The PDK used here is IHP SG13G2 with a modified .lib file: the timing, capacitance and power values were changed, while the .lef, .gds and wire RC files are unchanged. All results below are for the modified .lib, and differ from what the original PDK gives.

### src/rtl/ppu_status_if.sv
// PPU status bus: sprite-unit flag levels plus the CPU register port
// ($2000-$2007 select, strobe, data) and the $2002 read results.
interface ppu_status_if;
  logic       sp_over_in;
  logic       sp0_hit_in;
  logic [2:0] ri_sel_in;
  logic       ri_ncs_in;
  logic       ri_r_nw_in;
  logic [7:0] ri_d_in;
  logic [7:0] status_dout;
  logic       toggle_clr_out;

  modport master (
    output sp_over_in, sp0_hit_in, ri_sel_in, ri_ncs_in, ri_r_nw_in, ri_d_in,
    input  status_dout, toggle_clr_out
  );

  modport slave (
    input  sp_over_in, sp0_hit_in, ri_sel_in, ri_ncs_in, ri_r_nw_in, ri_d_in,
    output status_dout, toggle_clr_out
  );
endinterface

### src/rtl/ppu_status.sv
// PPU dot/scanline timing and the PPUSTATUS ($2002) register: sticky sprite
// flags, the vblank flag with its read race, the scroll-toggle clear pulse
// and the active-low vblank NMI.
module ppu_status #(
  parameter int DOTS_PER_LINE   = 341,
  parameter int LINES_PER_FRAME = 262,
  parameter int VBL_LINE        = 241,
  parameter int PRE_LINE        = 261
) (
  input  logic              clk_in,
  input  logic              rst_in,
  ppu_status_if.slave       bus,
  output logic              nvbl_out,
  output logic              vblank_out,
  output logic [8:0]        dot_out,
  output logic [8:0]        scanline_out
);

  localparam logic [8:0] LAST_DOT  = 9'(DOTS_PER_LINE - 1);
  localparam logic [8:0] SKIP_DOT  = 9'(DOTS_PER_LINE - 2);
  localparam logic [8:0] LAST_LINE = 9'(LINES_PER_FRAME - 1);
  localparam logic [8:0] VBL_L     = 9'(VBL_LINE);
  localparam logic [8:0] PRE_L     = 9'(PRE_LINE);

  logic [8:0] dot_q, dot_d;
  logic [8:0] scanline_q, scanline_d;
  logic       odd_frame_q, odd_frame_d;
  logic       vblank_q, vblank_d;
  logic       sp0_q, sp0_d;
  logic       over_q, over_d;
  logic       nmi_en_q, nmi_en_d;
  logic       render_en_q, render_en_d;
  logic [4:0] open_bus_q, open_bus_d;
  logic [7:0] status_q, status_d;
  logic       toggle_clr_q, toggle_clr_d;
  logic       nvbl_q, nvbl_d;
  logic       ncs_prev_q, ncs_prev_d;

  logic strobe;
  logic wr_strobe;
  logic rd_status;
  logic vbl_set_cycle;
  logic pre_clr_cycle;
  logic vblank_eff;

  // Next-state logic: frame timing, register writes, $2002 read effects.
  always_comb begin
    dot_d        = dot_q;
    scanline_d   = scanline_q;
    odd_frame_d  = odd_frame_q;
    vblank_d     = vblank_q;
    sp0_d        = sp0_q;
    over_d       = over_q;
    nmi_en_d     = nmi_en_q;
    render_en_d  = render_en_q;
    open_bus_d   = open_bus_q;
    status_d     = status_q;
    toggle_clr_d = 1'b0;
    ncs_prev_d   = bus.ri_ncs_in;

    strobe        = ~bus.ri_ncs_in & ncs_prev_q;
    wr_strobe     = strobe & ~bus.ri_r_nw_in;
    rd_status     = strobe & bus.ri_r_nw_in & (bus.ri_sel_in == 3'd2);
    vbl_set_cycle = (scanline_q == VBL_L) && (dot_q == 9'd1);
    pre_clr_cycle = (scanline_q == PRE_L) && (dot_q == 9'd1);
    // A read landing on the set cycle sees vblank low and also blocks the set.
    vblank_eff    = vbl_set_cycle ? 1'b0 : vblank_q;

    if ((scanline_q == LAST_LINE) && (dot_q == SKIP_DOT) && render_en_q && odd_frame_q) begin
      dot_d       = 9'd0;
      scanline_d  = 9'd0;
      odd_frame_d = ~odd_frame_q;
    end else if (dot_q == LAST_DOT) begin
      dot_d = 9'd0;
      if (scanline_q == LAST_LINE) begin
        scanline_d  = 9'd0;
        odd_frame_d = ~odd_frame_q;
      end else begin
        scanline_d = scanline_q + 9'd1;
      end
    end else begin
      dot_d = dot_q + 9'd1;
    end

    if (rd_status || pre_clr_cycle) begin
      vblank_d = 1'b0;
    end else if (vbl_set_cycle) begin
      vblank_d = 1'b1;
    end

    if (pre_clr_cycle) begin
      sp0_d  = 1'b0;
      over_d = 1'b0;
    end else begin
      if (bus.sp0_hit_in) sp0_d = 1'b1;
      if (bus.sp_over_in) over_d = 1'b1;
    end

    if (wr_strobe) begin
      open_bus_d = bus.ri_d_in[4:0];
      if (bus.ri_sel_in == 3'd0) nmi_en_d = bus.ri_d_in[7];
      if (bus.ri_sel_in == 3'd1) render_en_d = bus.ri_d_in[3] | bus.ri_d_in[4];
    end

    if (rd_status) begin
      status_d     = {vblank_eff, sp0_q, over_q, open_bus_q};
      toggle_clr_d = 1'b1;
    end

    nvbl_d = ~(vblank_q & nmi_en_q);
  end

  // State registers with synchronous active-low reset.
  always_ff @(posedge clk_in) begin
    if (!rst_in) begin
      dot_q        <= 9'd0;
      scanline_q   <= 9'd0;
      odd_frame_q  <= 1'b0;
      vblank_q     <= 1'b0;
      sp0_q        <= 1'b0;
      over_q       <= 1'b0;
      nmi_en_q     <= 1'b0;
      render_en_q  <= 1'b0;
      open_bus_q   <= 5'd0;
      status_q     <= 8'd0;
      toggle_clr_q <= 1'b0;
      nvbl_q       <= 1'b1;
      ncs_prev_q   <= 1'b1;
    end else begin
      dot_q        <= dot_d;
      scanline_q   <= scanline_d;
      odd_frame_q  <= odd_frame_d;
      vblank_q     <= vblank_d;
      sp0_q        <= sp0_d;
      over_q       <= over_d;
      nmi_en_q     <= nmi_en_d;
      render_en_q  <= render_en_d;
      open_bus_q   <= open_bus_d;
      status_q     <= status_d;
      toggle_clr_q <= toggle_clr_d;
      nvbl_q       <= nvbl_d;
      ncs_prev_q   <= ncs_prev_d;
    end
  end

  assign bus.status_dout    = status_q;
  assign bus.toggle_clr_out = toggle_clr_q;
  assign nvbl_out           = nvbl_q;
  assign vblank_out         = vblank_q;
  assign dot_out            = dot_q;
  assign scanline_out       = scanline_q;

endmodule

### src/flat_wrapper.sv
// flat-port wrapper written by rule: the top's interface ports become plain ports
module ppu_status_flat 
#(
  parameter int DOTS_PER_LINE   = 341,
  parameter int LINES_PER_FRAME = 262,
  parameter int VBL_LINE        = 241,
  parameter int PRE_LINE        = 261
)
  (clk_in, rst_in, nvbl_out, vblank_out, dot_out, scanline_out, bus_sp_over_in, bus_sp0_hit_in, bus_ri_sel_in, bus_ri_ncs_in, bus_ri_r_nw_in, bus_ri_d_in, bus_status_dout, bus_toggle_clr_out);
  ppu_status_if bus_i ();
  input  logic clk_in;
  input  logic rst_in;
  output logic nvbl_out;
  output logic vblank_out;
  output logic [8:0] dot_out;
  output logic [8:0] scanline_out;
  input wire logic [$bits(bus_i.sp_over_in)-1:0] bus_sp_over_in;
  input wire logic [$bits(bus_i.sp0_hit_in)-1:0] bus_sp0_hit_in;
  input wire logic [$bits(bus_i.ri_sel_in)-1:0] bus_ri_sel_in;
  input wire logic [$bits(bus_i.ri_ncs_in)-1:0] bus_ri_ncs_in;
  input wire logic [$bits(bus_i.ri_r_nw_in)-1:0] bus_ri_r_nw_in;
  input wire logic [$bits(bus_i.ri_d_in)-1:0] bus_ri_d_in;
  output wire logic [$bits(bus_i.status_dout)-1:0] bus_status_dout;
  output wire logic [$bits(bus_i.toggle_clr_out)-1:0] bus_toggle_clr_out;
  assign bus_i.sp_over_in = bus_sp_over_in;
  assign bus_i.sp0_hit_in = bus_sp0_hit_in;
  assign bus_i.ri_sel_in = bus_ri_sel_in;
  assign bus_i.ri_ncs_in = bus_ri_ncs_in;
  assign bus_i.ri_r_nw_in = bus_ri_r_nw_in;
  assign bus_i.ri_d_in = bus_ri_d_in;
  assign bus_status_dout = bus_i.status_dout;
  assign bus_toggle_clr_out = bus_i.toggle_clr_out;
  ppu_status #(.DOTS_PER_LINE(DOTS_PER_LINE), .LINES_PER_FRAME(LINES_PER_FRAME), .VBL_LINE(VBL_LINE), .PRE_LINE(PRE_LINE)) u_core (.clk_in(clk_in), .rst_in(rst_in), .bus(bus_i), .nvbl_out(nvbl_out), .vblank_out(vblank_out), .dot_out(dot_out), .scanline_out(scanline_out));
endmodule
### config.mk
export PLATFORM = ihp-sg13g2
export DESIGN_NAME = ppu_status_flat
export DESIGN_NICKNAME = d
export VERILOG_FILES = /design/src/rtl/ppu_status_if.sv /design/src/rtl/ppu_status.sv /design/src/flat_wrapper.sv
export SDC_FILE = /design/constraint.sdc
export NUM_CORES = 1
export LEC_CHECK = 0
export BUFFER_PORTS_ARGS = -buffer_cell sg13g2_buf_2
export CAP_MARGIN = 5
export CORE_MARGIN = 22
export CORE_UTILIZATION = 49
export CTS_BUF_LIST = sg13g2_buf_4 sg13g2_buf_8 sg13g2_buf_16
export DETAILED_ROUTE_END_ITERATION = 10
export GPL_TIMING_DRIVEN = 0
export LIB_FILES = /design/modified/sg13g2_stdcell_typ_1p20V_25C.lib
export PLACE_DENSITY = 0.72
export SKIP_CTS_REPAIR_TIMING = 1
export SYNTH_ARGS = -nofsm -noshare
export SYNTH_HDL_FRONTEND = slang
export SYNTH_SLANG_ARGS = --single-unit
### constraint.sdc
create_clock -name clk_in -period 1.45 [get_ports clk_in]
set_input_delay 0.0725 -clock clk_in [delete_from_list [all_inputs] [get_ports clk_in]]
set_output_delay 0.0725 -clock clk_in [all_outputs]
set_load 0.02 [all_outputs]
### ihp-sg13g2_excerpts/config.mk
# From ihp-sg13g2/config.mk (excerpt)
# A value set with ?= is a default, which the design's own settings replace.
export DONT_USE_CELLS += \
sg13g2_lgcp_1 \
sg13g2_sighold \
sg13g2_slgcp_1 \
sg13g2_dfrbp_2
export IO_PLACER_V ?= Metal2
export IO_PLACER_H ?= Metal3
export MIN_ROUTING_LAYER    ?= Metal2
export MAX_ROUTING_LAYER    ?= Metal5
### ihp-sg13g2_excerpts/tech.lef
# From ihp-sg13g2/lef/sg13g2_tech.lef (excerpt)
LAYER Metal1
  TYPE ROUTING ;
  DIRECTION HORIZONTAL ;
  PITCH 0.42 ;
  WIDTH 0.16 ;
END Metal1
LAYER Metal2
  TYPE ROUTING ;
  DIRECTION VERTICAL ;
  PITCH 0.48 ;
  WIDTH 0.20 ;
END Metal2
LAYER Metal3
  TYPE ROUTING ;
  DIRECTION HORIZONTAL ;
  PITCH 0.42 ;
  WIDTH 0.20 ;
END Metal3
LAYER Metal4
  TYPE ROUTING ;
  DIRECTION VERTICAL ;
  PITCH 0.48 ;
  WIDTH 0.20 ;
END Metal4
LAYER Metal5
  TYPE ROUTING ;
  DIRECTION HORIZONTAL ;
  PITCH 0.42 ;
  WIDTH 0.20 ;
END Metal5
# From ihp-sg13g2/lef/sg13g2_stdcell.lef (excerpt)
SITE CoreSite
  CLASS CORE ;
  SIZE 0.48 BY 3.78 ;
END CoreSite
### ihp-sg13g2_excerpts/setRC.tcl
# From ihp-sg13g2/setRC.tcl (excerpt)
# kohm/um and pF/um, for estimates until the routed wires are extracted.
set_layer_rc -layer Metal2 -resistance 2.53519E-03 -capacitance 1.69121E-04
set_layer_rc -layer Metal3 -resistance 1.54329E-03 -capacitance 1.82832E-04
set_layer_rc -layer Metal4 -resistance 6.31424E-04 -capacitance 1.66454E-04
set_layer_rc -layer Metal5 -resistance 6.84051E-04 -capacitance 8.57431E-05
set_wire_rc -signal -resistance 2.07259E-03 -capacitance 1.73072E-04
set_wire_rc -clock -resistance 2.48603E-03 -capacitance 1.44812E-04
### ihp-sg13g2_excerpts/modified/cells.lib
/* modified .lib: these are not the original PDK's values */
/* An excerpt, not the whole library; the values are the modified ones that the flow read. Cells:
   for some kinds of gate, the type with the most total area after synthesis of run 1. Some cells of
   the worst setup path after synthesis of run 1 are included. Delay tables are given for some arcs
   of that path, cut to the rows and columns near its slews and loads. Where several tables fit an
   arc's edges, the slowest sets its delay; tables that set no delay on this path are left out. The
   other tables are samples, cut to their first index points. Everything else is left out. */
/* /design/modified/sg13g2_stdcell_typ_1p20V_25C.lib (modified) */
library (sg13g2_stdcell_typ_1p20V_25C) {
  delay_model : table_lookup;
  capacitive_load_unit (1,pf);
  leakage_power_unit : "1pW";
  time_unit : "1ns";
  voltage_unit : "1V";
  input_threshold_pct_fall : 50;
  input_threshold_pct_rise : 50;
  nom_voltage : 1.2;
  output_threshold_pct_fall : 50;
  output_threshold_pct_rise : 50;
  slew_lower_threshold_pct_fall : 20;
  slew_lower_threshold_pct_rise : 20;
  slew_upper_threshold_pct_fall : 80;
  slew_upper_threshold_pct_rise : 80;
  power_lut_template (POWER_7x7ds1) {
    variable_1 : input_transition_time;
    variable_2 : total_output_net_capacitance;
  }
  lu_table_template (TIMING_DELAY_7x7ds1) {
    variable_1 : input_net_transition;
    variable_2 : total_output_net_capacitance;
  }
  power_lut_template (passive_POWER_7x1ds1) {
    variable_1 : input_transition_time;
  }
  cell (sg13g2_a21oi_1) {
    area : 9.072;
    cell_leakage_power : 165.992;
    pin (Y) {
      direction : "output";
      function : "!((A1*A2)+B1)";
      timing () {
        related_pin : "A1";
        timing_sense : negative_unate;
        timing_type : combinational;
        cell_rise (TIMING_DELAY_7x7ds1) {
          index_1 ("0.0186, 0.0966, 0.174");
          index_2 ("0.001, 0.0234");
          values ( \
            "0.0426883, 0.16262", \
            "0.0661095, 0.192157", \
            "0.0789303, 0.216991" \
          );
        }
      }
    }
    pin (A1) {
      direction : "input";
      capacitance : 0.00298378;
      rise_capacitance : 0.00295606;
      fall_capacitance : 0.0030115;
    }
    pin (A2) {
      direction : "input";
      capacitance : 0.003019;
      rise_capacitance : 0.00306486;
      fall_capacitance : 0.00297313;
    }
    pin (B1) {
      direction : "input";
      capacitance : 0.00284951;
      rise_capacitance : 0.00291931;
      fall_capacitance : 0.00277971;
    }
  }
  cell (sg13g2_and2_1) {
    area : 9.072;
    cell_leakage_power : 166.508;
    pin (X) {
      direction : "output";
      function : "(A*B)";
      timing () {
        related_pin : "A";
        timing_sense : positive_unate;
        timing_type : combinational;
        cell_rise (TIMING_DELAY_7x7ds1) {
          index_1 ("0.0186, 0.0966");
          index_2 ("0.001, 0.0234");
          values ( \
            "0.052375, 0.106715", \
            "0.0778049, 0.132914" \
          );
        }
      }
    }
    pin (A) {
      direction : "input";
      capacitance : 0.00211032;
      rise_capacitance : 0.00211183;
      fall_capacitance : 0.00210881;
    }
    pin (B) {
      direction : "input";
      capacitance : 0.00210498;
      rise_capacitance : 0.00214928;
      fall_capacitance : 0.00206067;
    }
  }
  cell (sg13g2_buf_16) {
    area : 45.36;
    cell_leakage_power : 2285.89;
    pin (X) {
      direction : "output";
      function : "A";
      timing () {
        related_pin : "A";
        timing_sense : positive_unate;
        timing_type : combinational;
        cell_rise (TIMING_DELAY_7x7ds1) {
          index_1 ("0.174, 0.3294");
          index_2 ("0.001, 0.3744");
          values ( \
            "0.107404, 0.177639", \
            "0.139714, 0.213824" \
          );
        }
      }
    }
    pin (A) {
      direction : "input";
      capacitance : 0.0146629;
      rise_capacitance : 0.0149088;
      fall_capacitance : 0.014417;
    }
  }
  cell (sg13g2_dfrbpq_1) {
    area : 48.9888;
    cell_leakage_power : 786.195;
    pin (Q) {
      direction : "output";
      function : "IQ";
      timing () {
        related_pin : "CLK";
        timing_sense : non_unate;
        timing_type : rising_edge;
        cell_rise (TIMING_DELAY_7x7ds1) {
          index_1 ("0.0186, 0.0966");
          index_2 ("0.001, 0.0234, 0.039");
          values ( \
            "0.190701, 0.270298, 0.323144", \
            "0.236537, 0.316836, 0.369823" \
          );
        }
      }
    }
    pin (CLK) {
      direction : "input";
      capacitance : 0.00246502;
      rise_capacitance : 0.00264272;
      fall_capacitance : 0.00225769;
      internal_power () {
        rise_power (passive_POWER_7x1ds1) {
          index_1 ("0.0186, 0.0966");
          values ( \
            "0.0209889, 0.0202549" \
          );
        }
      }
    }
    pin (D) {
      direction : "input";
      capacitance : 0.00126346;
      rise_capacitance : 0.00125448;
      fall_capacitance : 0.00127245;
    }
    pin (RESET_B) {
      direction : "input";
      capacitance : 0.00452713;
      rise_capacitance : 0.00453597;
      fall_capacitance : 0.00451976;
    }
    ff (IQ,IQN) {
      clear : "RESET_B'";
      clocked_on : "CLK";
      next_state : "D";
    }
  }
  cell (sg13g2_inv_1) {
    area : 5.4432;
    cell_leakage_power : 105.215;
    pin (Y) {
      direction : "output";
      function : "!(A)";
      timing () {
        related_pin : "A";
        timing_sense : negative_unate;
        timing_type : combinational;
        cell_rise (TIMING_DELAY_7x7ds1) {
          index_1 ("0.0186, 0.0966");
          index_2 ("0.001, 0.0234");
          values ( \
            "0.0220042, 0.0908397", \
            "0.0426217, 0.136296" \
          );
        }
      }
    }
    pin (A) {
      direction : "input";
      capacitance : 0.00335492;
      rise_capacitance : 0.00341546;
      fall_capacitance : 0.00329438;
    }
  }
  cell (sg13g2_mux2_1) {
    area : 18.144;
    cell_leakage_power : 381.825;
    pin (X) {
      direction : "output";
      function : "(!S*A0)+(S*A1)";
      timing () {
        related_pin : "A0";
        timing_sense : positive_unate;
        timing_type : combinational;
        cell_rise (TIMING_DELAY_7x7ds1) {
          index_1 ("0.0186, 0.0966, 0.174");
          index_2 ("0.001, 0.0234, 0.039");
          values ( \
            "0.06221, 0.117818, 0.152772", \
            "0.0901744, 0.146045, 0.181074", \
            "0.109204, 0.165778, 0.20092" \
          );
        }
      }
    }
    pin (A0) {
      direction : "input";
      capacitance : 0.00272494;
      rise_capacitance : 0.00276655;
      fall_capacitance : 0.00268332;
    }
    pin (A1) {
      direction : "input";
      capacitance : 0.00282692;
      rise_capacitance : 0.00286836;
      fall_capacitance : 0.00278547;
    }
    pin (S) {
      direction : "input";
      capacitance : 0.0049493;
      rise_capacitance : 0.00499466;
      fall_capacitance : 0.00490395;
    }
  }
  cell (sg13g2_nand2_1) {
    area : 7.2576;
    cell_leakage_power : 74.746;
    pin (Y) {
      direction : "output";
      function : "!(A*B)";
    }
    pin (A) {
      direction : "input";
      capacitance : 0.00297251;
      rise_capacitance : 0.00301547;
      fall_capacitance : 0.00292955;
    }
    pin (B) {
      direction : "input";
      capacitance : 0.00306746;
      rise_capacitance : 0.00318891;
      fall_capacitance : 0.00294601;
    }
  }
  cell (sg13g2_nand4_1) {
    area : 10.8864;
    pin (Y) {
      direction : "output";
      function : "!(A*B*C*D)";
      timing () {
        related_pin : "C";
        timing_sense : negative_unate;
        timing_type : combinational;
        cell_fall (TIMING_DELAY_7x7ds1) {
          index_1 ("0.0186, 0.0966");
          index_2 ("0.001, 0.0234");
          values ( \
            "0.0958195, 0.311108", \
            "0.126856, 0.347393" \
          );
        }
      }
    }
    pin (A) {
      direction : "input";
      capacitance : 0.00295716;
      rise_capacitance : 0.00298954;
      fall_capacitance : 0.00292477;
    }
    pin (B) {
      direction : "input";
      capacitance : 0.00310065;
      rise_capacitance : 0.00320019;
      fall_capacitance : 0.0030011;
    }
    pin (C) {
      direction : "input";
      capacitance : 0.00311994;
      rise_capacitance : 0.00323257;
      fall_capacitance : 0.00300731;
    }
    pin (D) {
      direction : "input";
      capacitance : 0.00308932;
      rise_capacitance : 0.00321491;
      fall_capacitance : 0.00296374;
    }
  }
  cell (sg13g2_nor2_1) {
    area : 7.2576;
    cell_leakage_power : 126.873;
    pin (Y) {
      direction : "output";
      function : "!(A+B)";
      internal_power () {
        related_pin : "B";
        rise_power (POWER_7x7ds1) {
          index_1 ("0.0186, 0.0966, 0.174");
          index_2 ("0.001, 0.0234");
          values ( \
            "0.00244761, 0.00290542", \
            "0.00235621, 0.00262787", \
            "0.00252505, 0.00260363" \
          );
        }
      }
    }
    pin (A) {
      direction : "input";
      capacitance : 0.00294946;
      rise_capacitance : 0.00292181;
      fall_capacitance : 0.0029771;
    }
    pin (B) {
      direction : "input";
      capacitance : 0.00283149;
      rise_capacitance : 0.00290299;
      fall_capacitance : 0.00275998;
    }
  }
  cell (sg13g2_nor2_2) {
    area : 10.8864;
    pin (Y) {
      direction : "output";
      function : "!(A+B)";
      timing () {
        related_pin : "B";
        timing_sense : negative_unate;
        timing_type : combinational;
        cell_rise (TIMING_DELAY_7x7ds1) {
          index_1 ("0.0186, 0.0966, 0.174, 0.3294, 0.6408");
          index_2 ("0.001, 0.0234, 0.039");
          values ( \
            "0.0385155, 0.123153, 0.179769", \
            "0.0639653, 0.16522, 0.223107", \
            "0.077061, 0.2004, 0.263407", \
            "0.0952226, 0.254196, 0.330692", \
            "0.119067, 0.330485, 0.430186" \
          );
        }
      }
    }
    pin (A) {
      direction : "input";
      capacitance : 0.00562922;
      rise_capacitance : 0.00558487;
      fall_capacitance : 0.00567357;
    }
    pin (B) {
      direction : "input";
      capacitance : 0.00543619;
      rise_capacitance : 0.00557859;
      fall_capacitance : 0.00529378;
    }
  }
  cell (sg13g2_o21ai_1) {
    area : 9.072;
    cell_leakage_power : 107.644;
    pin (Y) {
      direction : "output";
      function : "!((A1+A2)*B1)";
      timing () {
        related_pin : "A1";
        timing_sense : negative_unate;
        timing_type : combinational;
        cell_rise (TIMING_DELAY_7x7ds1) {
          index_1 ("0.0186, 0.0966");
          index_2 ("0.001, 0.0234, 0.039");
          values ( \
            "0.0835519, 0.279534, 0.41373", \
            "0.119185, 0.32004, 0.45459" \
          );
        }
      }
    }
    pin (A1) {
      direction : "input";
      capacitance : 0.00306811;
      rise_capacitance : 0.0031524;
      fall_capacitance : 0.00298382;
    }
    pin (A2) {
      direction : "input";
      capacitance : 0.00303995;
      rise_capacitance : 0.00321006;
      fall_capacitance : 0.00286983;
    }
    pin (B1) {
      direction : "input";
      capacitance : 0.00292076;
      rise_capacitance : 0.00300265;
      fall_capacitance : 0.00283887;
    }
  }
  cell (sg13g2_or4_1) {
    area : 14.5152;
    cell_leakage_power : 206.021;
    pin (X) {
      direction : "output";
      function : "(A+B+C+D)";
      timing () {
        related_pin : "A";
        timing_sense : positive_unate;
        timing_type : combinational;
        cell_rise (TIMING_DELAY_7x7ds1) {
          index_1 ("0.0186, 0.0966, 0.174");
          index_2 ("0.001, 0.0234");
          values ( \
            "0.0709275, 0.144051", \
            "0.116162, 0.189124", \
            "0.147419, 0.221678" \
          );
        }
      }
    }
    pin (A) {
      direction : "input";
      capacitance : 0.00310542;
      rise_capacitance : 0.00312122;
      fall_capacitance : 0.00308962;
    }
    pin (B) {
      direction : "input";
      capacitance : 0.00299658;
      rise_capacitance : 0.0030387;
      fall_capacitance : 0.00295447;
    }
    pin (C) {
      direction : "input";
      capacitance : 0.00295727;
      rise_capacitance : 0.00301844;
      fall_capacitance : 0.0028961;
    }
    pin (D) {
      direction : "input";
      capacitance : 0.00285875;
      rise_capacitance : 0.00298388;
      fall_capacitance : 0.00273361;
    }
  }
  cell (sg13g2_tiehi) {
    area : 7.2576;
    cell_leakage_power : 47.0335;
    pin (L_HI) {
      direction : "output";
      function : "1";
    }
  }
  cell (sg13g2_xnor2_1) {
    area : 14.5152;
    cell_leakage_power : 299.941;
    pin (Y) {
      direction : "output";
      function : "!(A^B)";
      internal_power () {
        related_pin : "B";
        rise_power (POWER_7x7ds1) {
          index_1 ("0.0186, 0.0966, 0.174");
          index_2 ("0.001, 0.0234, 0.039");
          values ( \
            "0.0137616, 0.0137044, 0.0133922", \
            "0.0131782, 0.013451, 0.0133847", \
            "0.0131879, 0.0134751, 0.0133799" \
          );
        }
      }
    }
    pin (A) {
      direction : "input";
      capacitance : 0.00449743;
      rise_capacitance : 0.00452398;
      fall_capacitance : 0.00447088;
    }
    pin (B) {
      direction : "input";
      capacitance : 0.00407065;
      rise_capacitance : 0.00408769;
      fall_capacitance : 0.00405361;
    }
  }
  cell (sg13g2_xor2_1) {
    area : 14.5152;
    pin (X) {
      direction : "output";
      function : "(A^B)";
      timing () {
        related_pin : "B";
        timing_sense : positive_unate;
        timing_type : combinational;
        when : "!A";
        cell_fall (TIMING_DELAY_7x7ds1) {
          index_1 ("0.0186, 0.0966, 0.174");
          index_2 ("0.001, 0.0234");
          values ( \
            "0.0947285, 0.165995", \
            "0.131248, 0.204205", \
            "0.156117, 0.230909" \
          );
        }
      }
    }
    pin (A) {
      direction : "input";
      capacitance : 0.00459622;
      rise_capacitance : 0.00465092;
      fall_capacitance : 0.0045415;
    }
    pin (B) {
      direction : "input";
      capacitance : 0.00410849;
      rise_capacitance : 0.00417342;
      fall_capacitance : 0.00404356;
    }
  }
}
(results with the modified .lib)
Word-level counts from Yosys, hierarchy flattened:

Cells that the tools add are included.

* word-level logic and storage cells: 55
* input bits: 17
* bits in registers: 40

* bitwise operators: 11
* mux-type cells: 6
* eq/ne operators: 7
* reduce and logical (&&, ||, !) cells: 16
* $add $sub $neg: 2

Operators by type and width (count)
* $eq A9 B9 Y1 const B: 3
* $add A9 B1 Y9 const B: 2
* $eq A9 B1 Y1 const B: 1
* $eq A9 B8 Y1 const B: 1
* $mux W9: 1
* $reduce_and A2 Y1: 3
* $reduce_or A2 Y1: 3
* $and A1 B1 Y1: 5
* $logic_and A1 B1 Y1: 5
* $mux W1: 5
* $not A1 Y1: 5
* $reduce_bool A2 Y1: 2
* $eq A3 B1 Y1 const B: 1
* $eq A3 B2 Y1 const B: 1
* $logic_not A3 Y1: 1
* $reduce_or A3 Y1: 1
* $logic_or A1 B1 Y1: 1
* $or A1 B1 Y1: 1

Depth between registers and ports, before layout:

Gate-level depths: netlist of run 1.

* depth in word-level cells: 6
* mapped depth: 6

Worst setup path after synthesis of run 1:

No wires, ideal clock.

* path type: register to register
* start point: register u_core.dot_q[2], in the netlist u_core.dot_out[2]
* end point: register u_core.dot_q[8], in the netlist u_core.dot_out[8]
* setup time: 154 ps
* clock period less this slack: 1285 ps
* cell stages (with the launch flop): 7
* data arrival time: 1131 ps
* required time: 1296 ps
* setup slack: 165 ps
* path buffers: 1
* cells stage by stage: dfrbpq_1 -> buf_16 -> nand4_1 -> nor2_2 -> nand4_1 -> xor2_1 -> nor2_2

* longest elaborated chain between the ends: 5
* elaborated cells on any way between the ends: 7
* classes of those cells: add/sub: 1; eq/ne: 2; reduce/logical: 4

Ends and longest elaborated chain
* start: declaration: RTL line ppu_status.sv:25 `logic [8:0] dot_q, dot_d;`
* start signal: assignment: RTL line ppu_status.sv:130 `dot_q <= dot_d;`
* parallel branches: the longest is 5 deep, another holds $add A9 B1 Y9

Several ways; the timed one is not identified.
A chain may end at the register's enable or synchronous reset.

Final worst setup path of run 1:

* start point: register u_core.dot_q[3], in the netlist u_core.dot_out[3]
* end point: register u_core.scanline_q[7], in the netlist u_core.scanline_out[7]

* longest elaborated chain between the ends: 5
* elaborated cells on any way between the ends: 6
* classes of those cells: eq/ne: 2; reduce/logical: 4

Ends and longest elaborated chain
* $eq A9 B9 Y1: RTL line ppu_status.sv:69 `if ((scanline_q == LAST_LINE) && (dot_q == SKIP_DOT) && render_en_q && odd_frame_q) begin`
* $logic_and A1 B1 Y1 (3 in series): RTL line ppu_status.sv:69
* $reduce_or A2 Y1 (no line)
* end signal: assignment: RTL line ppu_status.sv:131 `scanline_q <= scanline_d;`
* end: declaration: RTL line ppu_status.sv:26 `logic [8:0] scanline_q, scanline_d;`

Several ways; a longest one is shown, not always the timed one.

Cells and area after synthesis of run 1, for the excerpt's cell types:

Cells by type
* dfrbpq_1: count 40, area 1959.6 um^2
* nor2_1: count 33, area 239.5 um^2
* xnor2_1: count 12, area 174.2 um^2
* mux2_1: count 9, area 163.3 um^2
* and2_1: count 12, area 108.9 um^2
* nand2_1: count 14, area 101.6 um^2
* o21ai_1: count 11, area 99.8 um^2
* nand4_1: count 6, area 65.3 um^2
* a21oi_1: count 7, area 63.5 um^2
* xor2_1: count 4, area 58.1 um^2
* inv_1: count 9, area 49.0 um^2
* buf_16: count 1, area 45.4 um^2
* or4_1: count 3, area 43.5 um^2
* nor2_2: count 3, area 32.7 um^2
* tiehi: count 1, area 7.3 um^2
* other types (15): count 30, area 355.6 um^2
* total: count 195, area 3567.1 um^2

Worst setup path after synthesis of run 1, arc by arc:

No wires, ideal clock.

* path type: register to register
* launch clock arrival: 0.0000 ns

Arc by arc
* dfrbpq_1: pins CLK to Q, edges rise to rise, input slew 0.0000 ns, fanout 2, load capacitance 0.0349 pF, arc delay 0.2982 ns
* buf_16: pins A to X, edges rise to rise, input slew 0.1820 ns, fanout 7, load capacitance 0.0256 pF, arc delay 0.1137 ns
* nand4_1: pins C to Y, edges rise to fall, input slew 0.0258 ns, fanout 2, load capacitance 0.0094 pF, arc delay 0.1791 ns
* nor2_2: pins B to Y, edges fall to rise, input slew 0.1948 ns, fanout 4, load capacitance 0.0137 pF, arc delay 0.1520 ns
* nand4_1: pins D to Y, edges rise to fall, input slew 0.1273 ns, fanout 1, load capacitance 0.0040 pF, arc delay 0.1703 ns
* xor2_1: pins B to X, edges fall to fall, input slew 0.1331 ns, fanout 1, load capacitance 0.0053 pF, arc delay 0.1571 ns
* nor2_2: pins B to Y, edges fall to rise, input slew 0.0825 ns, fanout 1, load capacitance 0.0012 pF, arc delay 0.0605 ns

* data arrival time: 1.1310 ns
* required time: 1.2963 ns
* setup slack: 0.1653 ns

(results with the modified .lib)
==> results of run 1 <==
-- cell families (layout without fill, tap and decap cells) --
group                     after synthesis  count (layout)  synth area share [%]
buffers and inverters                  15              75                  3.92
other                                   1              40                 0.203
and+or+nand+nor                        95              95                  25.0
xor gates and xnor gates               16              16                  6.51
DFF                                    40              40                  54.9
AOI/OAI and AO/OA                      19              19                  4.88
muxes                                   9               9                  4.58
-- worst max-delay path, cell delays in order (launching register included) --
cell	delay [ns]
dfrbpq_1	0.25
nor3_2	0.18
nand4_1	0.15
buf_1	0.11
buf_4	0.08
buf_2	0.11
nor2_1	0.11
xnor2_1	0.09
nor2_1	0.09
-- routing by layer --
metal / GRT usage [%] / part of all wire (%) / wire, um / vias to the layer above
Metal1: - / - / - / 844
Metal2: 14.1 / 57 / 3510 / 609
Metal3: 8.23 / 43 / 2640 / 12
Metal4: 0 / 0.81 / 50 / 0
Metal5: 0 / 0 / 0 / -
-- stage by stage --
| stage | cells | total power, W | area [um^2] |
|---|---|---|---|
| 3_3_place_gp | 275 | 0.00301 | 4220 |
| 4_1_cts | 288 | 0.00361 | 4380 |
| 6_report | 294 | 0.00360 | 4440 |
| 5_1_grt | 294 | 0.00367 | 4440 |
| 2_1_floorplan | 234 | 0.00297 | 3850 |
| 3_5_place_dp | 279 | 0.00301 | 4250 |
-- flip-flops by register name, summed over array words and instances, names as in the netlist, 5 cells and up --
register                flops
u_core.bus.status_dout      8
u_core.scanline_out         9
u_core.open_bus_q           5
u_core.dot_out              9
-- cells in the final DEF, fill, tap and decap left out, drive strengths merged --
cell,instances
and4,2
xnor2,12
a21oi,7
or4,3
tiehi,40
inv,9
o21ai,11
nor4,2
nand2b,3
and3,1
nor3,5
mux2,9
or2,2
buf,66
nor2,36
dfrbpq,40
a22oi,1
nor2b,2
and2,12
xor2,4
nand4,6
nand3,5
nand3b,2
nand2,14
-- cell type report --
| cell class | count | area, um^2 |
|---|---|---|
| multi-input combinational | 139 | 1460 |
| buffer | 6 | 90.7 |
| tie | 40 | 290 |
| inverter | 9 | 49.0 |
| sequential | 40 | 1960 |
| clock buffer | 9 | 131 |
| fill | 396 | 2630 |
| timing repair buffer | 51 | 450 |
-- power by group --
part / switching (W) / internal [W] / total [W]
combinational: 0.0000531 / 0.0000615 / 0.000115
clock: 0.000211 / 0.000400 / 0.000611
sequential: 0.0000101 / 0.00286 / 0.00287
total: 0.000274 / 0.00333 / 0.00360
-- final timing paths --
kind / to / slack, ns
max: u_core.scanline_out[7]$_SDFFE_PP0P_ / 0.13
min: u_core.open_bus_q[0]$_SDFFE_PN0P_ / 0.05
max reg2reg: u_core.scanline_out[7]$_SDFFE_PP0P_ / 0.13
min reg2reg: u_core.nvbl_out$_SDFF_PN1_ / 0.33
==> impl_metrics.py, run 1 <==
metrics = {
    "status": {
        "status": "completed",
    },
    "placed_design": {
        "dpl_worst_slack_ns": 0.00257,
        "place.port_buffers": 41,
        "hpwl_um": 4900,
        "routabilityCongestion": 0.489,
    },
    "timing": {
        "tns_ns": 0,
        "clock_skew_ns": 0.00631,
        "max-slew-margin-rel_pct": 86.6,
        "slew_violations": 0,
        "drv_fanout": 0,
        "hold_viol": 0,
        "setup_slack_ns": 0.129,
        "max_clock_freq_mhz": 757,
        "tightest_slew_ns": 0.336,
        "fin_crit_ns": 1.32,
        "setup_viol": 0,
        "timing.final.crit_share_pct": 91.1,
        "holdWs_ns": 0.0531,
    },
    "worst_setup_path": {
        "cp_max_fo": 8,
        "crit_path_end_kind": "flip-flop",
        "r2r-start": "u_core.dot_out[3]$_SDFF_PP0_",
        "crit_required_ns": 1.47,
        "startpoint_type": "flip-flop",
        "critPathKind": "reg -> reg",
        "startpoint": "u_core.dot_out[3]$_SDFF_PP0_",
        "arrival_ns": 1.34,
        "reg2reg_depth": 8,
    },
    "min_path": {
        "hold_class": "in -> reg",
        "hold_start": "bus_ri_d_in[0]",
        "whs_path_depth": 3,
    },
    "detailed_routing": {
        "viasPerCell": 4.98,
        "drt_wl_total_um": 6200,
        "drt-initial-drc-count": 54,
        "final_antenna_net_count": 0,
        "vias": 1465,
        "drc": 0,
        "dr.pass1.iters": 3,
        "avgRoutedWirePerCell_um": 21.1,
    },
    "clock_network": {
        "cts_max_level": 3,
        "numCtsBuffers": 9,
        "clk_latency_ns": 0.19,
        "root_buffer": "buf_4",
        "cts_tree": "done",
        "path_clk_slew_ns": 0.03,
        "clockBufferDepth": 2,
        "clkSinkCount": 40,
    },
    "floorplan": {
        "die-area_um2": 16700,
        "pin_count": 46,
        "initial_utilization_pct": 50.5,
        "fp.dieW_um": 129,
        "core.rowCount": 22,
        "core_um2": 7070,
        "taps": 0,
        "die_h_um": 129,
    },
    "final_layout": {
        "fin_nets": 313,
        "area_delta_synth_final_pct": 24.4,
        "num_antenna_cells": 0,
        "layout-drive-gt1-share_pct": 23.1,
        "post-route-util_pct": 62.8,
    },
    "synth": {
        "yosysUniqueCellTypes": 30,
        "yosys.area.top_type_share_pct": 54.9,
        "synth_ff_type": "dfrbpq_1",
        "syn-instance-count": 195,
        "ys_warn_count": 1,
        "synth_most_common_cell": "dfrbpq_1",
        "synth_area_leaders": "dfrbpq_1 (55%), nor2_1 (6.7%), xnor2_1 (4.9%), mux2_1 (4.6%), and2_1 (3.1%)",
        "ys_seq_area_share_pct": 54.9,
        "synth-seq-cells": 40,
        "synth_top_area_cell": "dfrbpq_1",
        "syn_area_um2": 3570,
        "synth_common_cells": "dfrbpq_1 (40), nor2_1 (33), nand2_1 (14), and2_1 (12), xnor2_1 (12)",
        "syn_avg_cell_area_um2": 18.3,
    },
    "grt": {
        "grt_use_total_pct": 5.41,
        "grt-ovfl-total": 0,
        "antenna_found_initial": 0,
        "grt_max_degree": 9,
        "grt_pass1_vias": 1587,
        "grt_pass1_wl_um": 9810,
    },
    "flow_run": {
        "max_cap_violations": 0,
    },
    "pwr": {
        "leakagePower_nw": 181,
        "vdd_drop_max_mv": 8.14,
        "p_per_area_nw_per_um2": 811,
    },
}
Note: power is estimated with default switching activity, not from simulation.
==> inputs of run 2 (changes only) <==
==> constraint.sdc (replaced) <==
create_clock -name clk_in -period 1.4 [get_ports clk_in]
set_input_delay 0.07 -clock clk_in [delete_from_list [all_inputs] [get_ports clk_in]]
set_output_delay 0.07 -clock clk_in [all_outputs]
set_load 0.02 [all_outputs]
(results with the modified .lib)
==> impl_metrics.py, run 2 (synthesized netlist as in run 1, its figures left out) <==
metrics = {
    "worst_setup_path": {
        "crit_path_end_kind": "flip-flop",
        "cp_max_fo": 8,
        "arrival_ns": 1.35,
        "cp_slowest_cell": "dfrbpq_1",
        "rrSetupSlack_ns": 0.07,
        "max_stage_delay_ns": 0.31,
        "crit_required_ns": 1.42,
        "crit_top_cell": "nor2_1",
        "rr_endpoint": "u_core.scanline_out[7]$_SDFFE_PP0P_",
        "reg2reg_depth": 8,
        "startpoint": "u_core.dot_out[6]$_SDFF_PP0_",
        "startpoint_type": "flip-flop",
        "critPathKind": "reg -> reg",
        "cp-endpoint": "u_core.scanline_out[7]$_SDFFE_PP0P_",
        "r2r-start": "u_core.dot_out[6]$_SDFF_PP0_",
        "crit_path_cell_trace": "and3_1 > nand4_1 > buf_1 > buf_4 > buf_2 > nor2_1 > xnor2_1 > nor2_1",
    },
    "detailed_routing": {
        "drc": 0,
        "avgRoutedWirePerCell_um": 21.3,
        "viasPerCell": 5.03,
        "final_antenna_net_count": 0,
        "vias": 1483,
        "drt_wl_total_um": 6280,
        "dr.pass1.iters": 4,
        "drt-initial-drc-count": 58,
    },
    "timing": {
        "rsz0062_at_grt": "true",
        "setup_slack_ns": 0.0735,
        "clock_skew_ns": 0.00614,
        "tightest_slew_ns": 0.336,
        "hold_viol": 0,
        "timing.final.crit_share_pct": 94.7,
        "setup_viol": 0,
        "drv_fanout": 0,
        "fin_crit_ns": 1.33,
        "slew_violations": 0,
        "holdWs_ns": 0.0504,
        "max-slew-margin-rel_pct": 86.6,
        "max_clock_freq_mhz": 754,
    },
    "clock_network": {
        "cts_tree": "done",
        "path_clk_slew_ns": 0.03,
        "cts_max_level": 3,
        "clockBufferDepth": 2,
        "clk_latency_ns": 0.19,
        "root_buffer": "buf_4",
        "clkSinkCount": 40,
        "numCtsBuffers": 9,
    },
    "placed_design": {
        "place.port_buffers": 41,
        "routabilityCongestion": 0.489,
        "dpl_worst_slack_ns": -0.0474,
        "dp.cells": 279,
        "hpwl_um": 4900,
    },
    "final_layout": {
        "num_antenna_cells": 0,
        "layout-drive-gt1-share_pct": 23.7,
        "fin_nets": 314,
        "area_delta_synth_final_pct": 24.7,
        "nFillCells": 395,
        "final_cell_mix": "buf_2 (45), tiehi (40), dfrbpq_1 (37)",
        "multiInputGateArea_um2": 1460,
        "regArea_um2": 1970,
        "final_common_cell": "buf_2",
        "final_cells": 295,
    },
    "pwr": {
        "p_per_area_nw_per_um2": 839,
        "vdd_drop_max_mv": 8.43,
        "leakagePower_nw": 181,
        "finalPower_w": 0.00373,
    },
    "status": {
        "status": "completed",
    },
    "grt": {
        "grt-ovfl-total": 0,
        "grt_pass1_wl_um": 9810,
        "grt_pass1_vias": 1587,
        "grt_max_degree": 9,
        "grt_use_total_pct": 5.41,
        "antenna_found_initial": 0,
    },
    "floorplan": {
        "fp.dieW_um": 129,
        "pin_count": 46,
        "taps": 0,
        "core_um2": 7070,
        "initial_utilization_pct": 50.5,
        "die_h_um": 129,
        "die-area_um2": 16700,
        "core.rowCount": 22,
    },
    "flow_run": {
        "max_cap_violations": 0,
    },
    "min_path": {
        "hold_start": "bus_ri_d_in[0]",
        "hold_class": "in -> reg",
    },
}
-- run 2: layout make-up --
| class | count | area share, % |
|---|---|---|
| timing repair buffer | 52 | 10.3 |
| buffer | 6 | 2.04 |
| clock buffer | 9 | 2.94 |
| sequential | 40 | 44.2 |
| tie | 40 | 6.53 |
| multi-input combinational | 139 | 32.9 |
| inverter | 9 | 1.10 |
-- run 2: worst min path at each step --
stage | cells after the start | slack [ns] | end
3_3_place_gp | 3 | 0.25 | u_core.open_bus_q[1]$_SDFFE_PN0P_
4_1_cts | 3 | 0.04 | u_core.open_bus_q[0]$_SDFFE_PN0P_
6_report | 3 | 0.05 | u_core.open_bus_q[0]$_SDFFE_PN0P_
5_1_grt | 3 | 0.04 | u_core.open_bus_q[0]$_SDFFE_PN0P_
3_5_place_dp | 3 | 0.25 | u_core.open_bus_q[0]$_SDFFE_PN0P_
2_1_floorplan | 2 | 0.19 | u_core.open_bus_q[0]$_SDFFE_PN0P_
-- run 2: power by group --
group          switching (W)  internal [W]
registers          0.0000106       0.00297
logic              0.0000553     0.0000639
clock network       0.000219      0.000414
-- run 2: stage by stage --
step	utilization, %	setup TNS (ns)	instance area, um^2
3_3_place_gp	59.8	-0.0704	4220
6_report	62.9	0	4450
2_1_floorplan	-	0	3850
4_1_cts	62.0	-0.521	4380
3_5_place_dp	60.2	-0.296	4250
5_1_grt	62.9	-0.172	4450
-- run 2: routing by layer --
layer	up-vias	GRT usage [%]	routed length (um)	part of all wire (%)
Metal5	-	0	0	0
Metal4	0	0	55	0.88
Metal3	14	8.23	2640	42
Metal2	623	14.1	3580	57
Metal1	846	-	-	-
-- run 2: critical path, delay by kind of cell, from the launching register on --
family	cells	cell delay (ns)
flops	1	0.31
simple gates	4	0.47
xor+xnor	1	0.09
buf+inv	3	0.30
